## src/rtl/popcount_scheduler.sv

```systemverilog
// Sequencing controller for the PopCount datapath: accepts SIMD chunks, issues each with a
// one-cycle start pulse, accumulates SYNAPSE_FOLD results and hands the sum downstream.
module popcount_scheduler #(
   parameter int WEIGHT_LEVELS  = 2,
   parameter int SIMD_WIDTH     = 4,
   parameter int POPCOUNT_WIDTH = 8,
   parameter int SYNAPSE_FOLD   = 4,
   parameter int ACC_WIDTH      = 16,
   localparam int DW     = WEIGHT_LEVELS * SIMD_WIDTH,
   localparam int GW     = POPCOUNT_WIDTH * SIMD_WIDTH,
   localparam int FIDX_W = (SYNAPSE_FOLD > 1) ? $clog2(SYNAPSE_FOLD) : 1
) (
   input  logic                      clk,
   input  logic                      rst,
   input  logic                      in_valid,
   output logic                      in_ready,
   input  logic [DW-1:0]             in_data,
   input  logic [GW-1:0]             in_gamma,
   output logic                      pc_start,
   output logic [DW-1:0]             pc_in,
   output logic [GW-1:0]             pc_gamma,
   input  logic [POPCOUNT_WIDTH-1:0] pc_out,
   input  logic                      pc_done,
   output logic                      acc_valid,
   input  logic                      acc_ready,
   output logic [ACC_WIDTH-1:0]      acc_data,
   output logic                      acc_ovf,
   output logic [FIDX_W-1:0]         fold_idx,
   output logic [1:0]                dbg_state
);

   // Handshakes: a transfer happens on a rising edge where valid and ready are both high;
   // valid is never withdrawn and the payload is held stable until that edge.

   typedef enum logic [1:0] {
      S_IDLE  = 2'd0,
      S_ISSUE = 2'd1,
      S_WAIT  = 2'd2,
      S_OUT   = 2'd3
   } state_t;

   localparam logic [FIDX_W-1:0] LAST_IDX = FIDX_W'(SYNAPSE_FOLD - 1);

   state_t                state_q, state_d;
   logic [DW-1:0]         pc_in_q, pc_in_d;
   logic [GW-1:0]         pc_gamma_q, pc_gamma_d;
   logic [ACC_WIDTH-1:0]  acc_q, acc_d;
   logic                  ovf_q, ovf_d;
   logic [FIDX_W-1:0]     fold_q, fold_d;
   logic [ACC_WIDTH:0]    sum;

   // One extra bit catches the carry that triggers saturation.
   assign sum = {1'b0, acc_q} + {{(ACC_WIDTH + 1 - POPCOUNT_WIDTH){1'b0}}, pc_out};

   always_comb begin
      state_d    = state_q;
      pc_in_d    = pc_in_q;
      pc_gamma_d = pc_gamma_q;
      acc_d      = acc_q;
      ovf_d      = ovf_q;
      fold_d     = fold_q;
      case (state_q)
         S_IDLE: begin
            if (in_valid) begin
               pc_in_d    = in_data;
               pc_gamma_d = in_gamma;
               state_d    = S_ISSUE;
            end
         end
         S_ISSUE: state_d = S_WAIT;
         S_WAIT: begin
            if (pc_done) begin
               if (sum[ACC_WIDTH]) begin
                  acc_d = '1;
                  ovf_d = 1'b1;
               end else begin
                  acc_d = sum[ACC_WIDTH-1:0];
               end
               if (fold_q == LAST_IDX) begin
                  state_d = S_OUT;
               end else begin
                  fold_d  = fold_q + 1'b1;
                  state_d = S_IDLE;
               end
            end
         end
         S_OUT: begin
            if (acc_ready) begin
               acc_d   = '0;
               ovf_d   = 1'b0;
               fold_d  = '0;
               state_d = S_IDLE;
            end
         end
         default: state_d = S_IDLE;
      endcase
   end

   always_ff @(posedge clk) begin
      if (rst) begin
         state_q    <= S_IDLE;
         pc_in_q    <= '0;
         pc_gamma_q <= '0;
         acc_q      <= '0;
         ovf_q      <= 1'b0;
         fold_q     <= '0;
      end else begin
         state_q    <= state_d;
         pc_in_q    <= pc_in_d;
         pc_gamma_q <= pc_gamma_d;
         acc_q      <= acc_d;
         ovf_q      <= ovf_d;
         fold_q     <= fold_d;
      end
   end

   assign in_ready  = (state_q == S_IDLE);
   assign pc_start  = (state_q == S_ISSUE);
   assign acc_valid = (state_q == S_OUT);
   assign pc_in     = pc_in_q;
   assign pc_gamma  = pc_gamma_q;
   assign acc_data  = acc_q;
   assign acc_ovf   = ovf_q;
   assign fold_idx  = fold_q;
   assign dbg_state = state_q;

endmodule

```

## config.mk

```make
export PLATFORM = asap7
export DESIGN_NAME = popcount_scheduler
export DESIGN_NICKNAME = d
export VERILOG_FILES = /design/src/rtl/popcount_scheduler.sv
export SDC_FILE = /design/constraint.sdc
export NUM_CORES = 1
export LEC_CHECK = 0
export BUFFER_PORTS_ARGS = -buffer_cell BUFx2_ASAP7_75t_R
export CAP_MARGIN = 20
export CORE_MARGIN = 1
export CORE_UTILIZATION = 53
export CORNER = TC
export DETAILED_ROUTE_END_ITERATION = 10
export PLACE_DENSITY = 0.85
export SLEW_MARGIN = 20
export SYNTH_ARGS = -nofsm -noshare
export SYNTH_HDL_FRONTEND = slang
export SYNTH_SLANG_ARGS = --single-unit
```

## constraint.sdc

```tcl
# times in ps, capacitances in fF
create_clock -name clk -period 450 [get_ports clk]
set_input_delay 67.5 -clock clk [delete_from_list [all_inputs] [get_ports clk]]
set_output_delay 67.5 -clock clk [all_outputs]
set_load 5 [all_outputs]
```

==> impl_metrics.yaml, run 1 <==
synth:
  synthTopCellsByCount: "INVx1, DFFHQNx1, AO21x1"
  synthArstFlopShare: 0
  ys_top_cells_by_area: "DFFHQNx1, OA211x2, AO21x1"
  synthFlopType: "DFFHQNx1"
  synth_most_common_cell: "INVx1"
  yosys.area.top_type_share: 0.365
  synth.yosys.seq_area_share: 0.365
  syn_area_per_cell_um2: 0.124
  synth_area_um2: 48.7
  synthCells: 394
  ys_seq_elements: 61
  yosysTopAreaCell: "DFFHQNx1"
  yosysUniqueCellTypes: 38
  synth_fp_nets: 448
  ys_warn_count: 1
final_layout:
  area_growth_pct: 21.0
  nFillCells: 480
  n_antenna_cell: 0
  drive_gt1_frac: 0.467
  nNetsFinal: 553
worst_setup_path:
  critical_path_arrival_ps: 451
  cp-end-kind: "register"
  path_cells: "INVx1 -> AND2x2 -> FAx1 -> MAJx2 -> MAJx2 -> OA31x2 -> OR4x1 -> OA211x2 -> NOR2x2"
  cp_max_fo: 9
  crit_family: "simple AND/OR/NAND/NOR gates"
  slowest_delay_ps: 71
  critPathBufInv: 1
  critPathKind: "register to register"
  cpMostUsedCell: "MAJx2"
  startpoint_type: "register"
  crit_slowest_cell: "OR4x1"
  cp.required_ps: 500
placement:
  place_ws_ps: 37.8
  io_buffer_count: 116
  place_hpwl_um: 818
  gp_congestion: 0.545
drt:
  via_count: 4018
  ant_nets: 0
  routed_wl_um: 1080
  post_drt_wl_per_cell_um: 1.89
  viasPerCell: 7.01
  first_pass_iters: 3
  drtIter0Drc: 115
  drc: 0
clock_network:
  post_cts_resized: 0
  ctsHoldBuffers: 0
  cts.path.max_buffers: 2
  cts_made_buffers: 9
  clock_latency_ps: 62
  cts_max_level: 3
  root_buffer: "BUFx2"
  cts.sinks: 61
  cts_setup_buffers: 0
  cts_tree: "built"
  path_clk_slew_ps: 34
timing:
  report.final.slew_viol_count: 0
  fin_ws_ps: 48.9
  worstMarginPinSlew_ps: 128
  hold_violations: 0
  timing.fmax_ghz: 2.49
  clock_skew_ps: 6.13
  setup_tns_ps: 0
  rsz0062_at_grt: "false"
  finalCriticalPeriod_ps: 401
  timing.slew.headroom: 0.599
  final-setup-viol-count: 0
  period_share: 0.891
floorplanning:
  die_w_um: 11.6
  core.rowCount: 35
  die_y_um: 11.6
  die_area_um2: 134
  top_level_ports: 117
  core_um2: 90.3
  initial_core_util: 0.539
grt:
  overflow: 0
  grt_pass1_vias: 3804
  grt-busiest-layer: "M2"
  use_m4: 0.0318
  grt_start_max_net_pins: 43
  grtUsagem2: 0.222
  m3_usage: 0.189
  grt_first_pass_wirelength_um: 1750
  track_usage: 0.0987
power:
  power.leakage_uw: 0.0524
  power.density_mw_per_mm2: 9530
  vdd_drop_max_v: 0.00327
run_status:
  outcome: "completed"
min_path:
  hold_path.class: "input port to register"
job:
  cap_viol_max_count: 0
## layout make-up
cell class	count	area, um2	share of cell area
Clock inverter	2	0.175	0.00297
Sequential cell	61	17.8	0.302
Inverter	72	3.16	0.0537
Clock buffer	13	1.21	0.0205
Timing Repair Buffer	121	8.89	0.151
Multi-Input combinational cell	234	25.7	0.436
Tap cell	70	2.04	0.0346
## cells in the final DEF, fill, tap and decap left out, types with 3 or more instances in the layout
cell type	netlist	layout
AO22x1	3	3
AND2x2	10	10
OR3x1	15	15
BUFx4f	0	3
OA22x2	3	3
NOR2x1	10	10
INVx1	71	71
DFFHQNx1	61	61
BUFx2	23	125
AOI21x1	10	10
XNOR2x2	8	8
AO21x1	49	49
NAND3x1	4	4
OA211x2	48	48
NAND2x1	9	9
AND3x1	7	7
XOR2x2	3	3
OR2x2	3	3
NOR2x2	3	3
OAI21x1	8	8
OR4x1	7	7
OA21x2	13	13
BUFx3	3	5
## path summary, 6_finish.rpt
kind                                 start                        end  slack, ps  cells after the start
setup / recovery  acc_data[0]$_SDFFE_PP0P_   acc_data[4]$_SDFFE_PP0P_         49                      9
hold / removal                in_gamma[24]  pc_gamma[24]$_SDFFE_PP0P_         31                      2
setup reg to reg  acc_data[0]$_SDFFE_PP0P_   acc_data[4]$_SDFFE_PP0P_         49                      9
hold reg to reg   fold_idx[0]$_SDFFE_PP0P_   fold_idx[0]$_SDFFE_PP0P_         69                      1
## stage by stage
| stage | instances | utilization | hold WS [ps] | total power (uW) | instance area [um2] |
|---|---|---|---|---|---|
| floorplan | 394 | - | 65.8 | 416 | 48.7 |
| global placement | 558 | 0.637 | 69.1 | 463 | 57.6 |
| detailed placement | 558 | 0.637 | 69.8 | 466 | 57.6 |
| CTS | 573 | 0.653 | 29.5 | 563 | 59.0 |
| global route | 573 | 0.653 | 26.0 | 580 | 59.0 |
| finish | 573 | 0.653 | 31.4 | 562 | 59.0 |
## cell families (layout without fill, tap and decap cells)
logic type / Yosys count / after routing / synth area share
adders and majority gates: 3 / 3 / 0.00958
xor gates and xnor gates: 11 / 11 / 0.0362
and+or+nand+nor: 72 / 72 / 0.143
DFF: 61 / 61 / 0.365
buffers and inverters: 99 / 208 / 0.108
AOI/OAI and AO/OA: 148 / 148 / 0.339
## sequential cells by signal, indices dropped and copies added (netlist names)
register,cells
fold_idx,2
pc_in,8
pc_gamma,32
acc_data,16
acc_ovf,1
dbg_state,2
## power breakdown
part	switching [uW]	internal [uW]	total [uW]
Sequential	11.8	204	215
Clock	59.8	43.6	103
Combinational	142	101	243
## worst reg2reg max path, delay by kind of cell, from the launching register on
family / cells / stage delay (ps)
fa+ha+maj: 3 / 96
buf+inv: 1 / 21
compound gates: 2 / 104
simple gates: 3 / 108
flops: 1 / 62
## metal layers
metal  wire (um)  up-vias
M7             0        -
M6             0        0
M5            67        0
M4            98       81
M3           507      274
M2           407     2093
M1             -     1570
No activity file was read; power rests on OpenSTA's default activity.
==> run 2, diff against run 1 <==
--- a/config.mk
+++ b/config.mk
@@ -8,10 +8,10 @@
 export BUFFER_PORTS_ARGS = -buffer_cell BUFx2_ASAP7_75t_R
 export CAP_MARGIN = 20
 export CORE_MARGIN = 1
-export CORE_UTILIZATION = 53
+export CORE_UTILIZATION = 57
 export CORNER = TC
 export DETAILED_ROUTE_END_ITERATION = 10
-export PLACE_DENSITY = 0.85
+export PLACE_DENSITY = 0.9
 export SLEW_MARGIN = 20
 export SYNTH_ARGS = -nofsm -noshare
 export SYNTH_HDL_FRONTEND = slang
==> constraint.sdc (replaced) <==
# times in ps, capacitances in fF
create_clock -name clk -period 510 [get_ports clk]
set_input_delay 76.5 -clock clk [delete_from_list [all_inputs] [get_ports clk]]
set_output_delay 76.5 -clock clk [all_outputs]
set_load 5 [all_outputs]
==> run 2 against run 1 <==
Core utilization rose by 6.6 points. Clock power fell by 12%. Combinational power fell by 12%. Highest routed layer unchanged. Maximum frequency fell by 0.91%. Largest cell class unchanged. Sequential cell count did not move. Die area fell by 5.8%. Critical endpoint unchanged. Clock skew fell by 0.83 ps.
==> impl_metrics.yaml, run 2 (synthesis results as in run 1) <==
timing:
  setup_tns_ps: 0
  fin_ws_ps: 105
  timing.fmax_ghz: 2.47
  final-setup-viol-count: 0
  report.final.slew_viol_count: 0
  period_share: 0.794
  clock_skew_ps: 5.30
  timing.slew.headroom: 0.454
  hold_violations: 0
  finalCriticalPeriod_ps: 405
  rsz0062_at_grt: "false"
  worstMarginPinSlew_ps: 175
final_layout:
  final_common_cell: "BUFx2"
  drive_gt1_frac: 0.466
  seq_area_um2: 17.8
  nNetsFinal: 552
  largest_reg_flops: 32
  multi_input_area_um2: 25.7
  n_antenna_cell: 0
  final_cell_mix: "BUFx2, INVx1, DFFHQNx1"
  area_growth_pct: 20.6
  nFillCells: 420
drt:
  post_drt_wl_per_cell_um: 1.92
  via_count: 4020
  wl_m3_um: 499
  routed_wl_um: 1090
  drtIter0Drc: 103
  ant_nets: 0
  first_pass_iters: 4
  m4WireLength_um: 147
  drt-m2-wl_um: 367
  viasPerCell: 7.08
  drc: 0
floorplanning:
  die_w_um: 11.2
  die_y_um: 11.2
  core_um2: 81.8
  die_area_um2: 126
  top_level_ports: 117
  initial_core_util: 0.596
  core.rowCount: 33
worst_setup_path:
  critical_path_arrival_ps: 451
  startpoint_type: "register"
  cp_max_fo: 9
  slowest_delay_ps: 68
  cp.required_ps: 557
  critPathBufInv: 1
  crit_slowest_cell: "OR4x1"
  rrSetupSlack_ps: 105
  cp-end-kind: "register"
  path_cells: "INVx1 -> AND2x2 -> FAx1 -> MAJx2 -> MAJx2 -> OA31x2 -> OR4x1 -> OA211x2 -> NOR2x2"
  rr_endpoint: "acc_data[4]$_SDFFE_PP0P_"
  crit_family: "simple AND/OR/NAND/NOR gates"
  r2r_cells: 9
  r2r_start: "acc_data[0]$_SDFFE_PP0P_"
  critPathKind: "register to register"
  cpMostUsedCell: "MAJx2"
clock_network:
  cts_tree: "built"
  cts_max_level: 3
  cts_setup_buffers: 0
  clock_latency_ps: 62
  cts.sinks: 61
  path_clk_slew_ps: 33
  root_buffer: "BUFx2"
  cts.path.max_buffers: 2
  ctsHoldBuffers: 0
  post_cts_resized: 0
  cts_made_buffers: 9
grt:
  grt_first_pass_wirelength_um: 1700
  overflow: 0
  grt_start_max_net_pins: 47
  track_usage: 0.104
  grt_pass1_vias: 3757
power:
  seqPwrFrac: 0.384
  intPower_uw: 308
  vdd_drop_max_v: 0.00298
  switching_share: 0.379
  power.density_mw_per_mm2: 8430
  p_clk_frac: 0.183
  combPwrFrac: 0.433
  power.leakage_uw: 0.0523
  p_sw_uw: 187
placement:
  place_hpwl_um: 815
  gp_congestion: 0.507
  io_buffer_count: 116
  place_ws_ps: 92.6
min_path:
  worstHoldStart: "in_gamma[11]"
  hold_path.class: "input port to register"
  holdPathStages: 2
  whs_endpoint: "pc_gamma[11]$_SDFFE_PP0P_"
run_status:
  outcome: "completed"
job:
  cap_viol_max_count: 0
==> run 2: stage by stage <==
step	cells	utilization	area [um2]	total power [uW]	hold WS, ps
after floorplan	394	-	48.7	367	65.8
after global placement	553	0.701	57.4	409	68.9
after global routing	568	0.718	58.8	510	33.1
after detailed placement	553	0.701	57.4	411	69.8
after CTS	568	0.718	58.8	496	39.6
final	568	0.718	58.8	495	40.3
==> run 2: final cells by class <==
class | instances | area share
multi-input combinational | 234 | 0.437
sequential | 61 | 0.303
timing repair buffer | 120 | 0.150
inverter | 72 | 0.0538
tap | 66 | 0.0328
clock buffer | 13 | 0.0206
clock inverter | 2 | 0.00298
==> run 2: metal layers <==
layer	global-route usage	share of wire	vias up
M7	0	0	-
M6	0	0	0
M1	-	-	1568
M5	0.0479	0.069	0
M4	0.0378	0.13	76
M3	0.201	0.46	302
M2	0.225	0.34	2074
==> run 2: power groups by stage <==
| stage | Sequential, uW | Clock (uW) | Combinational, uW |
|---|---|---|---|
| final | 190 | 90.6 | 214 |
| after global routing | 191 | 95.8 | 223 |
| after CTS | 190 | 90.8 | 215 |
| after detailed placement | 197 | 0 | 214 |
| after global placement | 196 | 0 | 212 |
| after floorplan | 194 | 0 | 173 |
==> run 2: how the worst max path moves through the flow <==
stage | start | to | slack (ps) | depth (start not counted)
after floorplan | acc_data[0]$_SDFFE_PP0P_ | acc_data[0]$_SDFFE_PP0P_ | 126 | 10
after detailed placement | pc_out[0] | acc_data[0]$_SDFFE_PP0P_ | 93 | 9
after global placement | pc_out[0] | acc_data[0]$_SDFFE_PP0P_ | 97 | 9
after CTS | acc_data[0]$_SDFFE_PP0P_ | acc_data[4]$_SDFFE_PP0P_ | 109 | 9
after global routing | acc_data[0]$_SDFFE_PP0P_ | acc_data[4]$_SDFFE_PP0P_ | 95 | 9
final | acc_data[0]$_SDFFE_PP0P_ | acc_data[4]$_SDFFE_PP0P_ | 105 | 9
==> run 3, diff against run 2 <==
--- a/config.mk
+++ b/config.mk
@@ -8,10 +8,10 @@
 export BUFFER_PORTS_ARGS = -buffer_cell BUFx2_ASAP7_75t_R
 export CAP_MARGIN = 20
 export CORE_MARGIN = 1
-export CORE_UTILIZATION = 57
+export CORE_UTILIZATION = 48
 export CORNER = TC
 export DETAILED_ROUTE_END_ITERATION = 10
-export PLACE_DENSITY = 0.9
+export PLACE_DENSITY = 0.82
 export SLEW_MARGIN = 20
 export SYNTH_ARGS = -nofsm -noshare
 export SYNTH_HDL_FRONTEND = slang
==> constraint.sdc (replaced) <==
# times in ps, capacitances in fF
create_clock -name clk -period 370 [get_ports clk]
set_input_delay 55.5 -clock clk [delete_from_list [all_inputs] [get_ports clk]]
set_output_delay 55.5 -clock clk [all_outputs]
set_load 5 [all_outputs]
==> run 3 against run 2 <==
Sequential power grew 38%. First-iteration DRC count fell by 17%. Via count rose by 2.4%. Die area rose by 15%. Count of clock-buffer cells in the layout fell by 3. Clock power up 56%. Final cell count is 4.0% higher. Combinational power is 42% higher.
==> impl_metrics.yaml, run 3 (synthesis results as in run 1) <==
final_layout:
  n_antenna_cell: 0
  nFillCells: 515
  final_util: 0.606
  multi_input_area_um2: 25.7
  seq_area_um2: 17.8
  drive_gt1_frac: 0.487
  final_common_cell: "BUFx2"
  final_cells: 591
  largest_reg_flops: 32
  area_growth_pct: 24.7
  fin_area_um2: 60.8
  final_cell_mix: "BUFx2, INVx1, DFFHQNx1"
  nNetsFinal: 566
clock_network:
  cts_tree: "built"
  cts_max_level: 3
  clock_latency_ps: 64
  ctsHoldBuffers: 0
  path_clk_slew_ps: 40
  cts.sinks: 61
  cts.path.max_buffers: 2
  root_buffer: "BUFx2"
  cts_made_buffers: 9
drt:
  first_pass_iters: 2
  ant_nets: 0
  via_count: 4117
  m4WireLength_um: 124
  drc: 0
  viasPerCell: 6.97
  wl_m3_um: 524
  routed_wl_um: 1110
  drt-m2-wl_um: 401
  post_drt_wl_per_cell_um: 1.88
  drtIter0Drc: 86
worst_setup_path:
  rrSetupSlack_ps: 10
  cp_max_fo: 6
  startpoint_type: "register"
  critical_path_arrival_ps: 408
  cp-end-kind: "register"
  cp.required_ps: 418
  critPathKind: "register to register"
timing:
  worstMarginPinSlew_ps: 111
  timing.fmax_ghz: 2.77
  final-setup-viol-count: 0
  fin_ws_ps: 9.53
  report.final.slew_viol_count: 0
  hold_violations: 0
  timing.slew.headroom: 0.652
  clock_skew_ps: 5.73
  finalCriticalPeriod_ps: 360
  period_share: 0.974
min_path:
  hold_path.class: "input port to register"
grt:
  grt_start_max_net_pins: 30
  grt_first_pass_wirelength_um: 1790
  track_usage: 0.0923
  overflow: 0
  grt_pass1_vias: 3822
floorplanning:
  core_um2: 100
  die_y_um: 12.1
  die_w_um: 12.1
  die_area_um2: 146
  core.rowCount: 37
  initial_core_util: 0.486
  top_level_ports: 117
power:
  power.density_mw_per_mm2: 11600
  power.leakage_uw: 0.0554
  p_sw_uw: 271
  vdd_drop_max_v: 0.00451
  intPower_uw: 436
  total_power_uw: 706
  switching_share: 0.383
  seqPwrFrac: 0.370
  combPwrFrac: 0.430
  p_clk_frac: 0.200
placement:
  io_buffer_count: 116
  dp_cells: 573
  gp_congestion: 0.515
  place_ws_ps: 5.64
  place_hpwl_um: 851
  placed_area_um2: 58.7
run_status:
  outcome: "completed"
job:
  cap_viol_max_count: 0
run 3: path summary, 6_finish.rpt:
check,depth (start not counted),from,end
worst max-delay path,10,acc_data[0]$_SDFFE_PP0P_,acc_data[10]$_SDFFE_PP0P_
worst min-delay path,2,in_gamma[15],pc_gamma[15]$_SDFFE_PP0P_
worst max register to register,10,acc_data[0]$_SDFFE_PP0P_,acc_data[10]$_SDFFE_PP0P_
worst min register to register,1,fold_idx[0]$_SDFFE_PP0P_,fold_idx[0]$_SDFFE_PP0P_
run 3: area by class of cell:
class	count	share of cell area
clock buffers	10	0.0180
clock inverters	6	0.0118
well taps	74	0.0355
flip-flops and latches	61	0.293
multi-input cells	234	0.423
inverters	72	0.0525
repair buffers	134	0.167
run 3: critical path, stage by stage, from the launching register on:
cell,delay [ps]
DFFHQNx1,67
INVx2,15
AND2x2,24
FAx1,25
MAJx2,37
MAJx2,34
OA31x2,29
OR4x2,53
BUFx4f,27
AND2x2,22
AOI21x1,11
run 3: timing repair:
item | 4_1_cts | 5_1_grt
endpoints found under the hold margin | 0 | 0
endpoints found under the setup margin | 0 | 3
resized for setup | 0 | 2
setup buffers | 0 | 2
run 3: layer usage:
metal	share of wire	global-route usage
M7	0	0
M6	0	0
M4	0.11	0.0354
M2	0.36	0.201
M5	0.054	0.0338
M3	0.47	0.183
run 3: per-stage QoR:
| step | hold WS (ps) | setup TNS [ps] |
|---|---|---|
| 2_1_floorplan | 65.8 | -1.86 |
| 3_3_place_gp | 69.6 | 0 |
| 3_5_place_dp | 69.8 | 0 |
| 4_1_cts | 14.2 | 0 |
| 5_1_grt | 7.93 | -0.977 |
| 6_report | 14.6 | 0 |
run 3: power by group through the flow:
stage               registers [uW]  logic (uW)  clock network, uW
floorplan                      268         238                  0
global placement               270         301                  0
detailed placement             271         303                  0
CTS                            262         305                142
global route                   264         317                149
finish                         262         304                141
